===== src/rtl/commit_monitor.sv =====
// commit_monitor: retirement-side observer for the writeback stream.
// Counts cycles and retired instructions, detects program halt (halt
// instruction or a PC that keeps committing), and buffers committed
// PC/instruction pairs in a first-word fall-through trace FIFO.
module commit_monitor #(
  parameter int unsigned          ADDR_SIZE   = 32,
  parameter int unsigned          TRACE_DEPTH = 8,
  parameter int unsigned          HALT_REPEAT = 4,
  parameter logic [ADDR_SIZE-1:0] HALT_INSTR  = 32'h0000006f
) (
  input  logic                           clk,
  input  logic                           rstn,
  input  logic                           wb_valid,
  input  logic [ADDR_SIZE-1:0]           wb_pc,
  input  logic [ADDR_SIZE-1:0]           wb_instr,
  input  logic                           trace_rd_en,
  output logic                           trace_valid,
  output logic [ADDR_SIZE-1:0]           trace_pc,
  output logic [ADDR_SIZE-1:0]           trace_instr,
  output logic [$clog2(TRACE_DEPTH):0]   trace_count,
  output logic                           trace_overflow,
  output logic [63:0]                    cycle_cnt,
  output logic [63:0]                    instret_cnt,
  output logic                           halted,
  output logic [ADDR_SIZE-1:0]           halt_pc,
  output logic                           done
);

  localparam int unsigned PW = $clog2(TRACE_DEPTH);
  localparam int unsigned CW = PW + 1;
  localparam int unsigned RW = $clog2(HALT_REPEAT + 1);
  localparam logic [CW-1:0] FULL_CNT = CW'(TRACE_DEPTH);
  localparam logic [RW-1:0] REP_MAX  = RW'(HALT_REPEAT);
  localparam logic [RW-1:0] REP_ONE  = RW'(1);

  typedef enum logic [1:0] {
    RUN    = 2'd0,
    HALTED = 2'd1,
    DONE   = 2'd2
  } state_t;

  state_t state_q, state_d;

  logic [ADDR_SIZE-1:0] mem_pc_q    [TRACE_DEPTH];
  logic [ADDR_SIZE-1:0] mem_instr_q [TRACE_DEPTH];
  logic [PW-1:0]        wr_ptr_q, rd_ptr_q;
  logic [CW-1:0]        count_q, count_d;
  logic                 overflow_q;
  logic [63:0]          cycle_q, instret_q;
  logic [ADDR_SIZE-1:0] halt_pc_q;
  logic [ADDR_SIZE-1:0] last_pc_q, last_pc_d;
  logic [RW-1:0]        rep_q, rep_d;

  logic accept, halt_trig, fifo_full, fifo_empty, do_push, do_pop;

  // Commit acceptance, repeat tracking and FIFO push/pop decisions.
  always_comb begin
    accept     = wb_valid && (state_q == RUN);
    fifo_full  = (count_q == FULL_CNT);
    fifo_empty = (count_q == '0);
    do_pop     = trace_rd_en && !fifo_empty;
    // a full FIFO still takes the push when the head leaves in the same cycle
    do_push    = accept && (!fifo_full || do_pop);

    rep_d     = rep_q;
    last_pc_d = last_pc_q;
    if (accept) begin
      last_pc_d = wb_pc;
      // rep_q==0 marks "no commit since reset", so the first commit restarts at 1
      if ((rep_q != '0) && (wb_pc == last_pc_q)) begin
        rep_d = (rep_q == REP_MAX) ? REP_MAX : rep_q + 1'b1;
      end else begin
        rep_d = REP_ONE;
      end
    end
    halt_trig = accept && ((wb_instr == HALT_INSTR) || (rep_d == REP_MAX));

    count_d = count_q;
    unique case ({do_push, do_pop})
      2'b10:   count_d = count_q + 1'b1;
      2'b01:   count_d = count_q - 1'b1;
      default: count_d = count_q;
    endcase
  end

  // State register.
  always_ff @(posedge clk) begin
    if (rstn) state_q <= RUN;
    else      state_q <= state_d;
  end

  // Next-state logic: halt on trigger, finish once the trace is drained.
  always_comb begin
    state_d = state_q;
    unique case (state_q)
      RUN:     if (halt_trig) state_d = HALTED;
      HALTED:  if (count_d == '0) state_d = DONE;
      DONE:    state_d = DONE;
      default: state_d = RUN;
    endcase
  end

  // State-derived outputs.
  always_comb begin
    halted = (state_q != RUN);
    done   = (state_q == DONE);
  end

  // Counters, repeat tracker and halt PC capture.
  always_ff @(posedge clk) begin
    if (rstn) begin
      cycle_q    <= '0;
      instret_q  <= '0;
      halt_pc_q  <= '0;
      last_pc_q  <= '0;
      rep_q      <= '0;
      overflow_q <= 1'b0;
    end else begin
      if (state_q == RUN) cycle_q <= cycle_q + 64'd1;
      if (accept) instret_q <= instret_q + 64'd1;
      if (halt_trig) halt_pc_q <= wb_pc;
      last_pc_q <= last_pc_d;
      rep_q     <= rep_d;
      if (accept && !do_push) overflow_q <= 1'b1;
    end
  end

  // Trace FIFO storage and pointers.
  always_ff @(posedge clk) begin
    if (rstn) begin
      wr_ptr_q <= '0;
      rd_ptr_q <= '0;
      count_q  <= '0;
      for (int unsigned i = 0; i < TRACE_DEPTH; i++) begin
        mem_pc_q[i]    <= '0;
        mem_instr_q[i] <= '0;
      end
    end else begin
      if (do_push) begin
        mem_pc_q[wr_ptr_q]    <= wb_pc;
        mem_instr_q[wr_ptr_q] <= wb_instr;
        wr_ptr_q              <= wr_ptr_q + 1'b1;
      end
      if (do_pop) rd_ptr_q <= rd_ptr_q + 1'b1;
      count_q <= count_d;
    end
  end

  // Output drive; head fields read zero while the FIFO is empty.
  always_comb begin
    trace_valid    = (count_q != '0);
    trace_pc       = trace_valid ? mem_pc_q[rd_ptr_q]    : '0;
    trace_instr    = trace_valid ? mem_instr_q[rd_ptr_q] : '0;
    trace_count    = count_q;
    trace_overflow = overflow_q;
    cycle_cnt      = cycle_q;
    instret_cnt    = instret_q;
    halt_pc        = halt_pc_q;
  end

endmodule


===== config.mk =====
export PLATFORM = asap7
export DESIGN_NAME = commit_monitor
export DESIGN_NICKNAME = d
export VERILOG_FILES = /design/src/rtl/commit_monitor.sv
export SDC_FILE = /design/constraint.sdc
export NUM_CORES = 1
export LEC_CHECK = 0
export BUFFER_PORTS_ARGS = -buffer_cell BUFx2_ASAP7_75t_R
export CAP_MARGIN = 20
export CORE_MARGIN = 1
export CORE_UTILIZATION = 65
export CORNER = TC
export CTS_CLUSTER_DIAMETER = 8
export DETAILED_ROUTE_END_ITERATION = 8
export GPL_TIMING_DRIVEN = 0
export PLACE_DENSITY = 0.87
export SYNTH_ARGS = -nofsm -noshare
export SYNTH_HDL_FRONTEND = slang
export SYNTH_SLANG_ARGS = --single-unit
export TNS_END_PERCENT = 5

===== constraint.sdc =====
# times in ps, capacitances in fF
create_clock -name clk -period 838 [get_ports clk]
set_clock_uncertainty 10 [all_clocks]
set_input_delay 167.6 -clock clk [delete_from_list [all_inputs] [get_ports clk]]
set_output_delay 167.6 -clock clk [all_outputs]
set_load 0.5 [all_outputs]

==> flow_summary.yaml, run 1 <==
status:
  status: "finished clean"
power_and_ir_drop:
  ir_drop_v: 0.002442
  power.total_mw: 2.727
  p_leak_nw: 558.1
  power.density_nw_per_um2: 4882
timing:
  rsz0062_at_grt: "no"
  setup_violations: 0
  slew_violations: 0
  period_share_pct: 73.32
  setup_tns_ps: 0
  fmax_mhz: 1627
  worst_pin_slew_ps: 144.7
  hold_viol: 0
  relSlewSlack_pct: 54.77
  fin_crit_ps: 614.4
floorplanning:
  start_util_pct: 65.55
  core_um2: 777.9
  fp-row-count: 103
  io_pins: 300
  die_height_um: 30.01
  die_w_um: 30.01
  fp.dieArea_um2: 900.5
route:
  via_per_inst: 8.300
  firstDrtPassIters: 4
  m2_length_mm: 4.116
  via_count: 37932
  routed_wl_mm: 12.26
  routedWlPerCell_um: 2.682
  wl_m4_mm: 1.747
  wl_m3_mm: 6.041
  drcViolationCount: 0
  first_iter_violations: 956
  ant_nets: 0
critical_path:
  path_class: "flip-flop to output pin"
  critPathSlowestCell: "BUFx2"
  cp.arrival_ps: 437
  cpMostUsedCell: "BUFx2"
  crit_required_ps: 660
  cp_cell_sequence: "BUFx2 -> BUFx2 -> BUFx2 -> NAND2x1 -> OA211x2 -> OR3x1 -> AND3x1 -> BUFx2"
  slowest_delay_ps: 56
  crit_path_end_kind: "output pin"
  crit_path_max_fanout: 10
  startpoint_type: "flip-flop"
flow_run:
  maxCapViolations: 0
global_route:
  grt.m2_usage_pct: 36.57
  grt_pass1_wl_mm: 18.38
  grt_pass1_vias: 33748
  grt_usage_pct: 15.94
  grt_start_max_net_pins: 27
  grt_busiest_layer: "M2"
  grt_overflow: 0
  m4_usage_pct: 4.895
  use_m3_pct: 33.28
clock_tree:
  cts-htree-levels: 2
  cts.sink_count: 723
  cts_tree: "done"
  worstSkewPairLatency_ps: 102
  clockBufferDepth: 3
  cts_root_buf: "BUFx8"
  path_clk_slew_ps: 17
  post-cts-setup-buffer-count: 0
  cts_resized: 0
  holdBufCountCts: 0
  numCtsBuffers: 45
logic_synthesis:
  synth.distinct_cells: 35
  synth_fp_nets: 4032
  synthFlopType: "DFFHQNx1"
  ys_ff_latch: 723
  async_reset_ff_share_pct: 0
  synth_warnings: 1
  postSynthAreaPerCell_um2: 0.1287
  yosysSeqAreaShare_pct: 41.35
  syn_inst: 3963
  synthesis.area_um2: 509.9
placed_design:
  dp_hpwl_mm: 9.069
  portBuffers: 266
  globalplace.congestion: 0.5984
cells_and_area:
  drive_gt1_share_pct: 37.78
  final_common_cell: "DFFHQNx1"
  antenna_cells: 0
  fin_util_pct: 71.80
  final_cell_mix: "DFFHQNx1, BUFx2, INVx1"
  synthToLayoutAreaGrowth_pct: 9.545
  layout.nets: 4345
hold_path:
  hold_class: "flip-flop to flip-flop"
-- routing by layer --
metal  up-vias  part of all wire (%)
M1       14080                     -
M2       20602                    34
M3        2900                    49
M4         338                    14
M5          10                   2.8
M6           2                 0.033
M7           -                 0.057
-- stage by stage --
stage	instances	worst slack, ps	cell area, um2	hold slack (ps)
after detailed placement	4487	289.9	536.8	55.49
after global placement	4487	288.5	536.8	54.68
after floorplan	3963	364.3	509.9	50.54
after CTS	4570	224.4	558.6	55.71
after global routing	4570	210.0	558.6	56.65
final	4570	223.6	558.6	55.42
-- worst max-delay path, delay by kind of cell (launching register included) --
| kind | cells | cell delay [ps] |
|---|---|---|
| buffers and inverters | 4 | 165 |
| DFF | 1 | 50 |
| and+or+nand+nor | 3 | 71 |
| AOI/OAI and AO/OA | 1 | 40 |
-- area by class of cell --
type / count / area, um2
multi-input combinational: 2352 / 248.7
fill: 3954 / 219.3
sequential: 723 / 210.8
buffer: 386 / 28.42
inverter: 502 / 21.96
timing repair buffer: 266 / 19.39
clock buffer: 58 / 15.95
tap: 258 / 7.523
clock inverter: 25 / 5.803
-- worst paths after layout --
kind | startpoint | to | slack (ps) | cells past startpoint
worst min register to register | rd_ptr_q[0] | flip-flop | 55 | 2
worst max-delay path | flip-flop | trace_pc[3] | 224 | 8
worst min-delay path | rd_ptr_q[0] | flip-flop | 55 | 2
worst max register to register | last_pc_q[11] | halt_pc[1] | 439 | 7
-- cell usage after synthesis (2+ instances only) --
| library cell | instances | share of area [%] |
|---|---|---|
| OA21x2 | 322 | 6.4 |
| INVx1 | 502 | 4.3 |
| OA211x2 | 325 | 7.4 |
| XNOR2x2 | 119 | 3.7 |
| NOR2x1 | 18 | 0.31 |
| OR5x1 | 52 | 1.2 |
| BUFx2 | 371 | 5.3 |
| NAND2x1 | 308 | 5.3 |
| DFFHQNx1 | 723 | 41 |
| AND2x2 | 90 | 1.5 |
| XNOR2x1 | 3 | 0.10 |
| BUFx3 | 14 | 0.24 |
| OAI21x1 | 352 | 8.1 |
| AOI21x1 | 9 | 0.21 |
| AND3x1 | 110 | 1.9 |
| AO22x1 | 129 | 3.3 |
| AND3x2 | 3 | 0.060 |
| OR4x1 | 74 | 1.5 |
| AO21x1 | 99 | 1.7 |
| OR2x2 | 30 | 0.51 |
| AO32x1 | 2 | 0.046 |
| NAND3x1 | 2 | 0.063 |
| OR3x1 | 293 | 5.0 |
| AND4x1 | 2 | 0.040 |
-- logic make-up after synthesis --
group	after synthesis	synth area share (%)
adders and majority gates	1	0.04003
buffers and inverters	888	9.879
DFF	723	41.35
AOI/OAI and AO/OA	1242	27.36
and+or+nand+nor	986	17.50
xor gates and xnor gates	123	3.877
-- where the power goes --
part / total (mW) / switching (mW) / internal (mW)
registers: 1.11 / 0.0303 / 1.08
logic: 0.775 / 0.415 / 0.360
clock network: 0.842 / 0.416 / 0.425
total: 2.73 / 0.862 / 1.86
-- state kept, by name, summed over array words and instances (netlist names), named ones only --
register        flops
mem_instr_q       256
trace_count         4
cycle_cnt          64
instret_cnt        64
rd_ptr_q            3
wr_ptr_q            3
rep_q               3
state_q             2
halt_pc            32
last_pc_q          32
trace_overflow      1
mem_pc_q          256
Note: power is estimated with default switching activity, not from simulation.
==> run 2, diff against run 1 <==
--- a/config.mk
+++ b/config.mk
@@ -5,15 +5,16 @@
 export SDC_FILE = /design/constraint.sdc
 export NUM_CORES = 1
 export LEC_CHECK = 0
+export ABC_AREA = 1
 export BUFFER_PORTS_ARGS = -buffer_cell BUFx2_ASAP7_75t_R
 export CAP_MARGIN = 20
 export CORE_MARGIN = 1
-export CORE_UTILIZATION = 65
+export CORE_UTILIZATION = 61
 export CORNER = TC
 export CTS_CLUSTER_DIAMETER = 8
 export DETAILED_ROUTE_END_ITERATION = 8
 export GPL_TIMING_DRIVEN = 0
-export PLACE_DENSITY = 0.87
+export PLACE_DENSITY = 0.83
 export SYNTH_ARGS = -nofsm -noshare
 export SYNTH_HDL_FRONTEND = slang
 export SYNTH_SLANG_ARGS = --single-unit
==> constraint.sdc (replaced) <==
# times in ps, capacitances in fF
create_clock -name clk -period 570 [get_ports clk]
set_clock_uncertainty 10 [all_clocks]
set_input_delay 114 -clock clk [delete_from_list [all_inputs] [get_ports clk]]
set_output_delay 114 -clock clk [all_outputs]
set_load 0.5 [all_outputs]
==> run 2 against run 1 <==
Worst setup slack got worse by 190 ps. Flip-flop and latch count unchanged. Non-clock buffer count down 10. Via count increased by 0.32%. Global-route usage is 0.98 points lower. Count of clock-buffer cells in the layout up 1. Sequential share of layout area rose by 0.11 points. Utilization is 4.1 points lower. Final cell count up 3.4%. Power up 46%. Highest routed layer is now M6.
==> flow_summary.yaml, run 2 <==
timing:
  relSlewSlack_pct: 57.90
  fmax_mhz: 1867
  period_share_pct: 93.97
  setup_tns_ps: 0
  rsz0062_at_grt: "no"
  worst_pin_slew_ps: 134.7
  hold_viol: 0
  setup_ws_ps: 34.39
  fin_crit_ps: 535.6
  setup_violations: 0
  slew_violations: 0
logic_synthesis:
  syn_inst: 4081
  yosysTopAreaCellShare_pct: 41.75
  synth_warnings: 1
  postSynthAreaPerCell_um2: 0.1237
  synth.distinct_cells: 38
  yosysSeqAreaShare_pct: 41.75
  synthFlopType: "DFFHQNx1"
  synth_area_leaders: "DFFHQNx1, AO21x1, AO32x1, INVx1, BUFx2"
  async_reset_ff_share_pct: 0
  yosysMostFrequentCell: "INVx1"
  ys_ff_latch: 723
  synth_fp_nets: 4150
  synthesis.area_um2: 505.0
  synth_common_cells: "INVx1, DFFHQNx1, AO21x1, AO32x1, BUFx2"
  post-synth-top-area-cell: "DFFHQNx1"
critical_path:
  crit_path_end_kind: "output pin"
  startpoint: "trace_count[1]"
  r2r_cells: 11
  path_class: "flip-flop to output pin"
  crit_required_ps: 446
  crit_path_max_fanout: 10
  cp.arrival_ps: 412
  r2r_start: "trace_count[1]"
  startpoint_type: "flip-flop"
cells_and_area:
  synthToLayoutAreaGrowth_pct: 10.30
  final_common_cell: "INVx1"
  antenna_cells: 0
  final_cell_mix: "INVx1, DFFHQNx1, AO21x1"
  layout.nets: 4495
  drive_gt1_share_pct: 22.96
  top_regs: "mem_instr_q: 256 flops, mem_pc_q: 256 flops"
  final_cells: 4726
  fill_cells: 4246
power_and_ir_drop:
  ir_drop_v: 0.003438
  power.total_mw: 3.981
  power.density_nw_per_um2: 7148
  internal_power_mw: 2.716
  pwr-share-clk_pct: 31.9
  p_sw_mw: 1.265
  p_sw_share_pct: 31.78
  p_comb_share_pct: 27.8
  p_seq_share_pct: 40.3
  p_leak_nw: 498.5
status:
  status: "finished clean"
clock_tree:
  path_clk_slew_ps: 19
  clockBufferDepth: 3
  post-cts-setup-buffer-count: 0
  numCtsBuffers: 46
  cts.sink_count: 723
  holdBufCountCts: 0
  worstSkewPairLatency_ps: 102
  cts_tree: "done"
  cts_root_buf: "BUFx8"
  cts-htree-levels: 2
  cts_resized: 0
floorplanning:
  core_um2: 822.2
  die_w_um: 30.77
  io_pins: 300
  fp-row-count: 106
  start_util_pct: 61.42
  die_height_um: 30.77
  fp.dieArea_um2: 946.9
hold_path:
  hold_path.startpoint: "wb_valid"
  hold_depth: 3
  hold_class: "primary input to flip-flop"
route:
  first_iter_violations: 1035
  drcViolationCount: 0
  routedWlPerCell_um: 2.548
  routed_wl_mm: 12.04
  firstDrtPassIters: 5
  ant_nets: 0
  via_per_inst: 8.052
  via_count: 38053
flow_run:
  maxCapViolations: 0
global_route:
  grt_usage_pct: 14.96
  grt_start_max_net_pins: 26
  grt_pass1_wl_mm: 18.12
  grt_pass1_vias: 34967
  grt_overflow: 0
placed_design:
  pre_cts_ws_ps: 125.1
  dpl.cell_count: 4644
  portBuffers: 297
  dp_hpwl_mm: 9.116
  globalplace.congestion: 0.6033
==> run 2: routing by layer <==
metal | vias to the layer above | track usage [%] | routed length (um)
M1 | 14705 | - | -
M2 | 20204 | 32.72 | 3798
M3 | 2824 | 32.32 | 5994
M4 | 314 | 4.508 | 1842
M5 | 6 | 3.046 | 401
M6 | 0 | 0 | 7
M7 | - | 0 | 0
==> run 2: area by class of cell <==
cell class / count / area (um2) / area share [%]
buffer: 345 / 26.01 / 4.670
clock inverter: 23 / 5.788 / 1.039
clock buffer: 59 / 16.80 / 3.016
inverter: 766 / 33.61 / 6.034
tap: 266 / 7.757 / 1.393
sequential: 723 / 210.8 / 37.85
timing repair buffer: 297 / 21.65 / 3.887
multi-input combinational: 2247 / 234.5 / 42.11
==> run 2: worst paths after layout <==
kind	end	slack (ps)
min reg2reg	instret_cnt[59]	44
max reg2reg	mem_instr_q[3][28]	167
min	instret_cnt[38]	35
max	trace_pc[7]	34
==> run 2: worst max-delay path, stage by stage, from the launching register on <==
cell and delay (ps):
DFFHQNx1 65, NAND2x1 29, OR2x2 29, NOR2x1 18
BUFx2 49, BUFx2 56, AOI21x1 33, BUFx2 26
==> run 2: cells by family (layout without fill, tap and decap cells) <==
family | after synthesis | in the layout | share of synthesized area (%)
compound gates | 1539 | 1539 | 31.80
buf+inv | 1111 | 1490 | 11.81
flops | 723 | 723 | 41.75
simple gates | 643 | 643 | 12.57
xor+xnor | 64 | 64 | 2.036
fa+ha+maj | 1 | 1 | 0.04042
==> run 2: per-stage QoR <==
stage	cell area, um2	hold WS [ps]	util [%]
after detailed placement	534.4	43.31	65.00
after global placement	534.4	42.80	65.00
after global routing	557.0	26.74	67.74
final	557.0	35.13	67.74
after CTS	557.0	28.09	67.74
after floorplan	505.0	41.38	-
==> run 2: power by group through the flow <==
stage                     registers [mW]  clock network, mW  logic (mW)
after floorplan                     1.65                  0       0.845
after global placement              1.66                  0        1.09
after detailed placement            1.66                  0        1.10
after CTS                           1.61               1.27        1.10
after global routing                1.60               1.32        1.15
final                               1.60               1.27        1.11
==> run 3, diff against run 2 <==
--- a/config.mk
+++ b/config.mk
@@ -8,13 +8,14 @@
 export ABC_AREA = 1
 export BUFFER_PORTS_ARGS = -buffer_cell BUFx2_ASAP7_75t_R
 export CAP_MARGIN = 20
+export CORE_ASPECT_RATIO = 1.75
 export CORE_MARGIN = 1
-export CORE_UTILIZATION = 61
+export CORE_UTILIZATION = 40
 export CORNER = TC
 export CTS_CLUSTER_DIAMETER = 8
 export DETAILED_ROUTE_END_ITERATION = 8
 export GPL_TIMING_DRIVEN = 0
-export PLACE_DENSITY = 0.83
+export SKIP_CTS_REPAIR_TIMING = 1
 export SYNTH_ARGS = -nofsm -noshare
 export SYNTH_HDL_FRONTEND = slang
 export SYNTH_SLANG_ARGS = --single-unit
==> run 3 against run 2 <==
Power up 6.5%. Routed wire length up 19%. Maximum frequency up 1.7%. Non-clock buffer count unchanged. Global-route usage down 3.1 points. Cell area up 1.5%. Utilization down 23 points. Critical path type unchanged. Critical endpoint is now trace_pc[22].
==> flow_summary.yaml, run 3 (same netlist as run 2, synthesis figures left out) <==
critical_path:
  crit_required_ps: 446
  r2r_start: "trace_count[2]"
  crit_path_max_fanout: 10
  cp_cell_sequence: "NAND2x1 -> OR2x2 -> NOR2x1 -> BUFx2 -> BUFx2 -> AOI21x1 -> BUFx2"
  crit_buf_inv: 3
  critPathSlowestCell: "DFFHQNx1"
  path_class: "flip-flop to output pin"
  r2r-end: "mem_pc_q[2][16]"
  startpoint_type: "flip-flop"
  r2r_cells: 9
  slowest_delay_ps: 66
  cp.arrival_ps: 403
  critical-path-top-delay-family: "buffers and inverters"
  cp.depth: 7
  crit_path_end_kind: "output pin"
  r2r_slack_ps: 148
  cp-endpoint: "trace_pc[22]"
  cpMostUsedCell: "BUFx2"
  startpoint: "trace_count[1]"
clock_tree:
  path_clk_slew_ps: 17
  cts_tree: "done"
  cts_root_buf: "BUFx16f"
  cts-htree-levels: 2
  cts.sink_count: 723
  worstSkewPairLatency_ps: 90
  clockBufferDepth: 3
  numCtsBuffers: 44
route:
  routed_wl_mm: 14.38
  wl_m3_mm: 7.990
  firstDrtPassIters: 4
  drcViolationCount: 0
  ant_nets: 0
  m2_length_mm: 4.583
  routedWlPerCell_um: 2.942
  via_count: 37730
  wl_m4_mm: 1.436
  first_iter_violations: 845
  via_per_inst: 7.716
cells_and_area:
  top_regs: "mem_instr_q: 256 flops, mem_pc_q: 256 flops"
  fill_cells: 6467
  final_cell_mix: "INVx1, DFFHQNx1, AO21x1"
  final_common_cell: "INVx1"
  layout.nets: 4493
  antenna_cells: 0
  synthToLayoutAreaGrowth_pct: 11.96
  drive_gt1_share_pct: 22.91
  fin_area_um2: 565.4
floorplanning:
  core_um2: 1251
  io_pins: 300
  start_util_pct: 40.36
  die_w_um: 28.86
  fp-row-count: 173
  fp.dieArea_um2: 1414
  die_height_um: 49.00
placed_design:
  dp_hpwl_mm: 11.01
  globalplace.congestion: 0.5985
  portBuffers: 297
  place_area_um2: 539.3
  pre_cts_ws_ps: 103.3
hold_path:
  hold_class: "flip-flop to flip-flop"
  hold_path.startpoint: "instret_cnt[59]"
timing:
  setup_violations: 0
  relSlewSlack_pct: 50.05
  slew_violations: 0
  setup_tns_ps: 0
  whs_ps: 43.49
  hold_viol: 0
  fmax_mhz: 1899
  rsz0062_at_grt: "no"
  fin_crit_ps: 526.5
  setup_ws_ps: 43.46
  worst_pin_slew_ps: 159.9
  period_share_pct: 92.38
flow_run:
  maxCapViolations: 0
power_and_ir_drop:
  power.total_mw: 4.240
  p_leak_nw: 506.4
  ir_drop_v: 0.006201
  power.density_nw_per_um2: 7499
status:
  status: "finished clean"
global_route:
  grt_usage_pct: 11.85
  grt_pass1_wl_mm: 20.47
  grt_pass1_vias: 34527
  grt_overflow: 0
  grt_start_max_net_pins: 27
[run 3: cell count changes in the layout (fill, tap and decap cells not counted), moves of 4 or more]
cell | before | now
BUFx8 | 5 | 0
BUFx24 | 2 | 43
CKINVDCx8 | 4 | 0
BUFx16f | 44 | 5
[run 3: through the flow]
step | cells | utilization, %
after floorplan | 4081 | -
after global placement | 4811 | 43.10
after detailed placement | 4811 | 43.10
after CTS | 4890 | 45.19
after global routing | 4890 | 45.19
final | 4890 | 45.19
[run 3: worst reg2reg max path, stage by stage (launching register included)]
cell	delay, ps
DFFHQNx1	67
NAND2x1	22
OR2x2	32
OA21x2	25
BUFx3	25
AND3x1	22
BUFx2	29
AOI21x1	78
BUFx2	62
AO32x1	31
[run 3: how the worst min path moves through the flow]
stage,to,depth (start not counted),slack [ps]
2_1_floorplan,instret_cnt[59],1,41
3_3_place_gp,instret_cnt[59],1,42
3_5_place_dp,instret_cnt[59],1,43
4_1_cts,mem_instr_q[3][16],2,35
5_1_grt,mem_instr_q[3][16],2,43
6_report,instret_cnt[59],1,43
[run 3: power by group]
group | internal [mW] | leakage (nW) | switching [mW]
logic | 0.485 | 309 | 0.654
registers | 1.57 | 159 | 0.0301
clock network | 0.884 | 38.8 | 0.614
[run 3: routing by layer]
| layer | up-vias | GRT usage (%) | part of all wire, % |
|---|---|---|---|
| M2 | 20944 | 22.47 | 32 |
| M1 | 14701 | - | - |
| M5 | 0 | 2.211 | 2.6 |
| M4 | 204 | 3.686 | 10 |
| M6 | 0 | 0 | 0 |
| M3 | 1881 | 28.37 | 56 |
| M7 | - | 0 | 0 |
[run 3: cell type report]
class                      count  area, um2  area share, %
tap                          433      12.63          2.233
clock inverter                22      4.520         0.7994
sequential                   723      210.8          37.29
timing repair buffer         297      21.65          3.830
inverter                     766      33.61          5.944
buffer                       345      26.01          4.601
multi-input combinational   2247      234.5          41.48
clock buffer                  57      21.59          3.819
